**src/rtl/sap_sequencer_if.sv**
```systemverilog
// sap_sequencer_if -- signal bundle between the SAP-1 sequencer and its user.
//   instruction  [3:0]  opcode from IR upper nibble (valid from T4 onward)
//   zero_flag           ALU zero flag, consumed combinationally in T4
//   step_mode           1 = manual single-step, 0 = free-run
//   step                advance enable in manual mode, level-sampled per edge
//   control_word [12:0] {Lp,Cp,Ep,Lm_n,CE_n,Li_n,Ei_n,La_n,Ea,Su,Eu,Lb_n,Lo_n}
//   t_state      [5:0]  one-hot T-state (bit0 = T1), zero while halted
//   halted              high in HALTED
// master drives the inputs of the sequencer; slave is the sequencer itself.
interface sap_sequencer_if;
  logic [3:0]  instruction;
  logic        zero_flag;
  logic        step_mode;
  logic        step;
  logic [12:0] control_word;
  logic [5:0]  t_state;
  logic        halted;

  modport master (
    output instruction, zero_flag, step_mode, step,
    input  control_word, t_state, halted
  );

  modport slave (
    input  instruction, zero_flag, step_mode, step,
    output control_word, t_state, halted
  );
endinterface

```
**src/rtl/sap_sequencer.sv**
```systemverilog
// sap_sequencer -- SAP-1 ring-counter / control-matrix sequencer.
// Ports:
//   clock  sole clock, rising edge
//   reset  asynchronous active-high; forces T1 immediately
//   bus    sap_sequencer_if.slave (instruction, zero_flag, step_mode, step in;
//          control_word, t_state, halted out)
// Build option:
//   SAP_EARLY_END_EN  variable-length instructions: LDA ends at T5, ADD/SUB at
//                     T6, everything else at T4. Undefined = fixed T1..T6.
module sap_sequencer (
  input  logic            clock,
  input  logic            reset,
  sap_sequencer_if.slave  bus
);

  typedef enum logic [2:0] {
    S_T1     = 3'd0,
    S_T2     = 3'd1,
    S_T3     = 3'd2,
    S_T4     = 3'd3,
    S_T5     = 3'd4,
    S_T6     = 3'd5,
    S_HALTED = 3'd6
  } state_t;

  localparam logic [3:0] OP_LDA = 4'b0000;
  localparam logic [3:0] OP_ADD = 4'b0001;
  localparam logic [3:0] OP_SUB = 4'b0010;
  localparam logic [3:0] OP_JMP = 4'b0011;
  localparam logic [3:0] OP_JZ  = 4'b0100;
  localparam logic [3:0] OP_OUT = 4'b1110;
  localparam logic [3:0] OP_HLT = 4'b1111;

  localparam logic [12:0] CW_NOP    = 13'b0001111100011;
  localparam logic [12:0] CW_T1     = 13'b0010111100011;
  localparam logic [12:0] CW_T2     = 13'b0101111100011;
  localparam logic [12:0] CW_T3     = 13'b0001001100011;
  localparam logic [12:0] CW_T4_MEM = 13'b0000110100011;  // LDA/ADD/SUB: IR addr -> MAR
  localparam logic [12:0] CW_T4_OUT = 13'b0001111110010;
  localparam logic [12:0] CW_T4_JMP = 13'b1001110100011;
  localparam logic [12:0] CW_T5_LDA = 13'b0001011000011;
  localparam logic [12:0] CW_T5_ALU = 13'b0001011100001;  // ADD/SUB: RAM -> B
  localparam logic [12:0] CW_T6_ADD = 13'b0001111000111;
  localparam logic [12:0] CW_T6_SUB = 13'b0001111001111;

  state_t state, state_nxt;
  logic   advance;
  logic   is_mem_op;  // opcodes that need a T5

  assign advance   = !bus.step_mode || bus.step;
  assign is_mem_op = (bus.instruction == OP_LDA) || (bus.instruction == OP_ADD) ||
                     (bus.instruction == OP_SUB);

  // State register
  always_ff @(posedge clock or posedge reset) begin
    if (reset) state <= S_T1;
    else       state <= state_nxt;
  end

  // Next state. The only opcode-dependent decisions are taken at the T4/T5
  // edges; HALT is sticky until reset.
  always_comb begin
    state_nxt = state;
    if (advance) begin
      case (state)
        S_T1: state_nxt = S_T2;
        S_T2: state_nxt = S_T3;
        S_T3: state_nxt = S_T4;
        S_T4: begin
          if (bus.instruction == OP_HLT) state_nxt = S_HALTED;
`ifdef SAP_EARLY_END_EN
          else if (is_mem_op)            state_nxt = S_T5;
          else                           state_nxt = S_T1;
`else
          else                           state_nxt = S_T5;
`endif
        end
        S_T5: begin
`ifdef SAP_EARLY_END_EN
          if ((bus.instruction == OP_ADD) || (bus.instruction == OP_SUB))
            state_nxt = S_T6;
          else
            state_nxt = S_T1;
`else
          state_nxt = S_T6;
`endif
        end
        S_T6:     state_nxt = S_T1;
        S_HALTED: state_nxt = S_HALTED;
        default:  state_nxt = S_T1;
      endcase
    end
  end

  // Outputs: purely a decode of state, opcode and zero flag.
  always_comb begin
    bus.control_word = CW_NOP;
    bus.t_state      = 6'b000000;
    bus.halted       = 1'b0;
    case (state)
      S_T1: begin
        bus.t_state      = 6'b000001;
        bus.control_word = CW_T1;
      end
      S_T2: begin
        bus.t_state      = 6'b000010;
        bus.control_word = CW_T2;
      end
      S_T3: begin
        bus.t_state      = 6'b000100;
        bus.control_word = CW_T3;
      end
      S_T4: begin
        bus.t_state = 6'b001000;
        if (is_mem_op)                    bus.control_word = CW_T4_MEM;
        else if (bus.instruction == OP_OUT) bus.control_word = CW_T4_OUT;
        else if (bus.instruction == OP_JMP) bus.control_word = CW_T4_JMP;
        else if ((bus.instruction == OP_JZ) && bus.zero_flag)
                                          bus.control_word = CW_T4_JMP;
      end
      S_T5: begin
        bus.t_state = 6'b010000;
        if (bus.instruction == OP_LDA) bus.control_word = CW_T5_LDA;
        else if ((bus.instruction == OP_ADD) || (bus.instruction == OP_SUB))
                                       bus.control_word = CW_T5_ALU;
      end
      S_T6: begin
        bus.t_state = 6'b100000;
        if (bus.instruction == OP_ADD)      bus.control_word = CW_T6_ADD;
        else if (bus.instruction == OP_SUB) bus.control_word = CW_T6_SUB;
      end
      S_HALTED: bus.halted = 1'b1;
      default: ;
    endcase
  end

endmodule

```
**src/flat_wrapper.sv**
```systemverilog
// flat-port wrapper written by rule: the top's interface ports become plain ports
module sap_sequencer_flat 
  (clock, reset, bus_instruction, bus_zero_flag, bus_step_mode, bus_step, bus_control_word, bus_t_state, bus_halted);
  sap_sequencer_if bus_i ();
  input  logic clock;
  input  logic reset;
  input wire logic [$bits(bus_i.instruction)-1:0] bus_instruction;
  input wire logic [$bits(bus_i.zero_flag)-1:0] bus_zero_flag;
  input wire logic [$bits(bus_i.step_mode)-1:0] bus_step_mode;
  input wire logic [$bits(bus_i.step)-1:0] bus_step;
  output wire logic [$bits(bus_i.control_word)-1:0] bus_control_word;
  output wire logic [$bits(bus_i.t_state)-1:0] bus_t_state;
  output wire logic [$bits(bus_i.halted)-1:0] bus_halted;
  assign bus_i.instruction = bus_instruction;
  assign bus_i.zero_flag = bus_zero_flag;
  assign bus_i.step_mode = bus_step_mode;
  assign bus_i.step = bus_step;
  assign bus_control_word = bus_i.control_word;
  assign bus_t_state = bus_i.t_state;
  assign bus_halted = bus_i.halted;
  sap_sequencer u_core (.clock(clock), .reset(reset), .bus(bus_i));
endmodule
```
**config.mk**
```make
export PLATFORM = asap7
export DESIGN_NAME = sap_sequencer_flat
export DESIGN_NICKNAME = d
export VERILOG_FILES = /design/src/rtl/sap_sequencer_if.sv /design/src/rtl/sap_sequencer.sv /design/src/flat_wrapper.sv
export SDC_FILE = /design/constraint.sdc
export NUM_CORES = 1
export LEC_CHECK = 0
export BUFFER_PORTS_ARGS = -buffer_cell BUFx2_ASAP7_75t_R
export CORE_AREA = 3 3 7.1 7.3
export CORNER = TC
export CTS_BUF_LIST = BUFx8_ASAP7_75t_R BUFx16f_ASAP7_75t_R
export DETAILED_ROUTE_END_ITERATION = 10
export DIE_AREA = 0 0 10.1 10.3
export GPL_TIMING_DRIVEN = 1
export PLACE_DENSITY = 0.85
export SETUP_SLACK_MARGIN = 2.0
export SLEW_MARGIN = 15
export SYNTH_ARGS = -nofsm -noshare
export SYNTH_HDL_FRONTEND = slang
export SYNTH_SLANG_ARGS = --single-unit
```
**constraint.sdc**
```tcl
# times in ps, capacitances in fF
create_clock -name clock -period 215 [get_ports clock]
set_input_delay 10.75 -clock clock [delete_from_list [all_inputs] [get_ports clock]]
set_output_delay 10.75 -clock clock [all_outputs]
set_load 2 [all_outputs]
```
# Word level (Yosys, flattened, before mapping)
# Cells that the tools add are included.
[totals]
regBits = 3
latch_bits = 0
ramBits = 0
rom_bits = 0
inputBits = 9
out_inout_bits = 20
elab_cells = 34
mem_count = 0
[classes]
add_sub_neg = 0
multipliers = 0
div = 0
order_cmp = 0
n_eq_ne = 12
shifts = 0
muxes = 13
bitwise = 0
reduce_logical = 8
[op_table]
columns = ["operator", "n"]
rows = [
  ["13-bit 2-to-1 mux", 6],
  ["13-bit case mux with 6 select lines", 1],
  ["6-bit case mux with 6 select lines", 1],
  ["3-bit case mux with 6 select lines", 1],
  ["3-bit == test, second input constant", 3],
  ["9-bit 2-to-1 mux", 1],
  ["4-bit by 2-bit == test with 1-bit output, second input constant", 2],
  ["4-bit == test, second input constant", 2],
  ["3-bit by 2-bit == test with 1-bit output, second input constant", 2],
  ["6-bit 2-to-1 mux", 1],
  ["4-bit by 1-bit == test with 1-bit output, second input constant", 1],
  ["4-bit by 3-bit == test with 1-bit output, second input constant", 1],
  ["4-bit zero test", 1],
  ["1-bit logical OR", 4],
  ["3-bit by 1-bit == test with 1-bit output, second input constant", 1],
  ["3-bit zero test", 1],
  ["2-bit 2-to-1 mux", 1],
  ["1-bit logical AND", 1],
  ["1-bit zero test", 1],
  ["1-bit 2-to-1 mux", 1],
]

# Depth between registers and ports, before layout
[logic_depth]
word_depth = 7
depth_mapped = 4
depth_no_buf = 3

# Least setup slack after synthesis
# OpenSTA, ideal clock, no wires.
[synth_path]
path_type = "register -> output"
startpoint = "register u_core.state[0]"
endpoint = "output bus_control_word[6]"
t_arrival_ps = 169.9
required_ps = 204.2
setup_slack_ps = 34.4
path_stages_with_launch = 4
path_buffers = 1
cell_sequence = "DFFASRHQNx1 BUFx3 OR4x1 AO21x1"
[synth_via]
elab_chain_len = 2
elab_cells_between_ends = 7
cone_classes = "eq/ne: 5; mux: 1; reduce/logical: 1"
[synth_rtl]
columns = ["item", "line", "rtl"]
rows = [
  ["start, declared", "sap_sequencer.sv:46", "state_t state, state_nxt;"],
  ["start signal, assigned", "sap_sequencer.sv:57", "else state <= state_nxt;"],
  ["3-bit == test (tied with other cells)", "sap_sequencer.sv:100", "case (state)"],
  ["13-bit case mux with 6 select lines (*)", "sap_sequencer.sv:100", ""],
  ["end, declared", "flat_wrapper.sv:11", "output wire logic [$bits(bus_i.control_word)-1:0] bus_control_word;"],
]
# Every way passes the cells marked *; elsewhere a longest branch is shown, timed or not.

# Worst setup path after layout
[layout_path]
startpoint = "register u_core.state[1]"
endpoint = "output bus_control_word[9]"
# Same word-level chain as after synthesis.

==> flow_summary.toml <==
[status]
run_status = "complete, but fails checks"
failed_checks = "negative setup slack"

[cells_and_area]
largest_register = "u_core.state"
reg_top3 = "u_core.state (3)"
fillers = 93
area_growth_pct = 88.0
utilization_pct = 76.4
seqCellArea_um2 = 1.14
drive_gt1_share_pct = 56.4
antenna_cells = 0
multi_input_area_um2 = 4.68
nets = 120
largest_reg_flops = 3

[sta]
final.min_clock_period_ps = 234
finalSetupViolations = 12
fmax_mhz = 4280
whs_ps = 2.29
tightest_slew_ps = 33.7
skew_ps = 0.515
worst_slack_ps = -18.8
rsz0062_at_grt = "true"
min_period_over_period_pct = 109
finalHoldViolCount = 0
relSlewSlack_pct = 89.5
drv_slew = 0
totalNegativeSetupSlack_ps = -127

[cts]
numCtsBuffers = 3
htreeDepth = 1
cts.sink_count = 3
cts_buffer_depth = 2
path_clk_slew_ps = 9
cts_tree = "built"
cts-root-buf = "BUFx8"
clk_latency_ps = 40

[yosys]
synth_cell_types = 27
synthTopCellsByArea = "DFFASRHQNx1 17%, AND3x1 11%, AO21x1 7.9%"
synth.avg_cell_area_um2 = 0.106
synth-main-ff-cell = "DFFASRHQNx1"
synth_common_cells = "9 x INVx1, 8 x AND3x1, 6 x AO21x1"
yosysMostFrequentCell = "INVx1"
synth_area_um2 = 6.66
synth_top_area_share_pct = 17.1
synth_area_leader_cell = "DFFASRHQNx1"
async_flop_share_pct = 100
synth-seq-cells = 3
ys_warn_count = 1
postSynthCellCount = 63
ys_seq_area_share_pct = 17.1

[floorplanning]
rows = 15
die_h_um = 10.3
core_um2 = 16.4
io_pins = 29
initial_core_util_pct = 40.6
fp.dieW_um = 10.1
die-area_um2 = 104

[critical_path]
cp-end-kind = "output port"
worstPathMaxFanout = 5
cp_slowest_cell = "DFFASRHQNx1"
path_delay_family = "flip-flops"
arrival_ps = 223
crit_buf_inv = 2
cp.required_ps = 204
critPathMaxStageDelay_ps = 63
path_class = "reg -> out"
crit_chain = "BUFx6f, OR5x1, AO21x1, BUFx3"
start_kind = "flop"

[detailed_routing]
wl_um = 252
drt_first_pass_iters = 3
drt-initial-drc-count = 12
drc = 0
vias_per_cell = 5.24
avgRoutedWirePerCell_um = 1.80
vias = 734
ant_nets = 0

[global_routing]
grt_pass1_vias = 724
grt_max_degree = 8
grt_pass1_wl_um = 368
grt_use_total_pct = 2.84
grt.overflow.total = 0

[pwr]
irDropWorstVdd_mv = 11.7
total_power_mw = 0.383
leakagePower_nw = 12.7
power_density_mw_per_mm2 = 30500

[placement]
post-dp-hpwl_um = 202
globalplace.congestion = 0.503
place_ws_ps = 10.0
port_buffers = 28

[hold_path]
hold_path_class = "in -> reg"

[job]
max_cap_viol_count = 0
-- metal layers --
layer / track usage, % / up-vias / routed length [um] / share of wire (%)
M3: 5.59 / 51 / 123 / 49
M6: 0 / 0 / 0 / 0
M1: - / 308 / - / -
M7: 0 / - / 0 / 0
M4: 1.69 / 16 / 30 / 12
M5: 1.94 / 0 / 21 / 8.3
M2: 4.69 / 359 / 76 / 30
-- logic make-up (layout without fill, tap and decap cells) --
family	Yosys count	count (layout)	share of synthesized area (%)
AO/OA/AOI/OAI	13	13	21.9
XOR/XNOR	1	1	2.41
buffers and inverters	17	62	16.4
flip-flops	3	3	17.1
other	1	3	0.656
AND/OR/NAND/NOR	28	28	41.6
-- path summary, 6_finish.rpt --
kind | slack, ps | from | cells past startpoint | end
max in group asynchronous | 196 | reset | 4 | u_core.state[1]
min in group asynchronous | 6 | reset | 4 | u_core.state[2]
min | 2 | bus_step_mode | 3 | u_core.state[2]
max reg2reg | 10 | u_core.state[0] | 6 | u_core.state[1]
min reg2reg | 96 | u_core.state[2] | 3 | u_core.state[2]
max | -19 | u_core.state[1] | 4 | bus_control_word[9]
-- tightest hold or removal path: stages --
cell      delay, ps
BUFx2            21
AOI221x1         14
AOI21x1           9
-- layout by cell type, fill, tap and decap left out --
cell type,count
AND2x2,1
AND2x4,2
AND3x1,6
AND3x4,3
AND4x1,1
AND5x1,1
AO21x1,6
AO22x1,1
AOI21x1,2
AOI221x1,1
AOI22x1,1
BUFx2,13
BUFx3,24
BUFx6f,10
BUFx8,3
DFFASRHQNx1,3
INVx1,9
INVx3,1
INVx5,2
NAND2x1,4
NOR2x1,2
OA211x2,1
OA21x2,1
OR3x1,3
OR4x1,3
OR5x1,2
TIEHIx1,3
XOR2x2,1
-- power by group --
group	internal (mW)	switching [mW]	leakage, nW
registers	0.0287	0.00580	0.520
logic	0.162	0.128	11.4
clock network	0.0477	0.0104	0.742
total	0.238	0.145	12.7
-- stage by stage --
stage | std cells | area [um^2]
2_1_floorplan | 65 | 6.75
3_3_place_gp | 124 | 9.78
3_5_place_dp | 124 | 9.78
4_1_cts | 136 | 11.6
5_1_grt | 140 | 12.5
6_report | 140 | 12.5
-- area by class of cell --
type | instances | area share, %
multi-input combinational | 42 | 37.4
timing repair buffer | 47 | 36.0
sequential | 3 | 9.08
tap | 30 | 6.98
inverter | 11 | 5.01
clock buffer | 3 | 4.19
tie | 3 | 1.05
clock inverter | 1 | 0.349
-- repair_timing --
action                                  4_1_cts  5_1_grt
setup buffers                                 5        4
pin swaps                                     5        8
endpoints found under the setup margin       19       18
endpoints found under the hold margin         3        0
hold buffers                                  2        0
resized for setup                            19       20
cloned                                        1        0
Note: power is estimated with default switching activity, not from simulation.
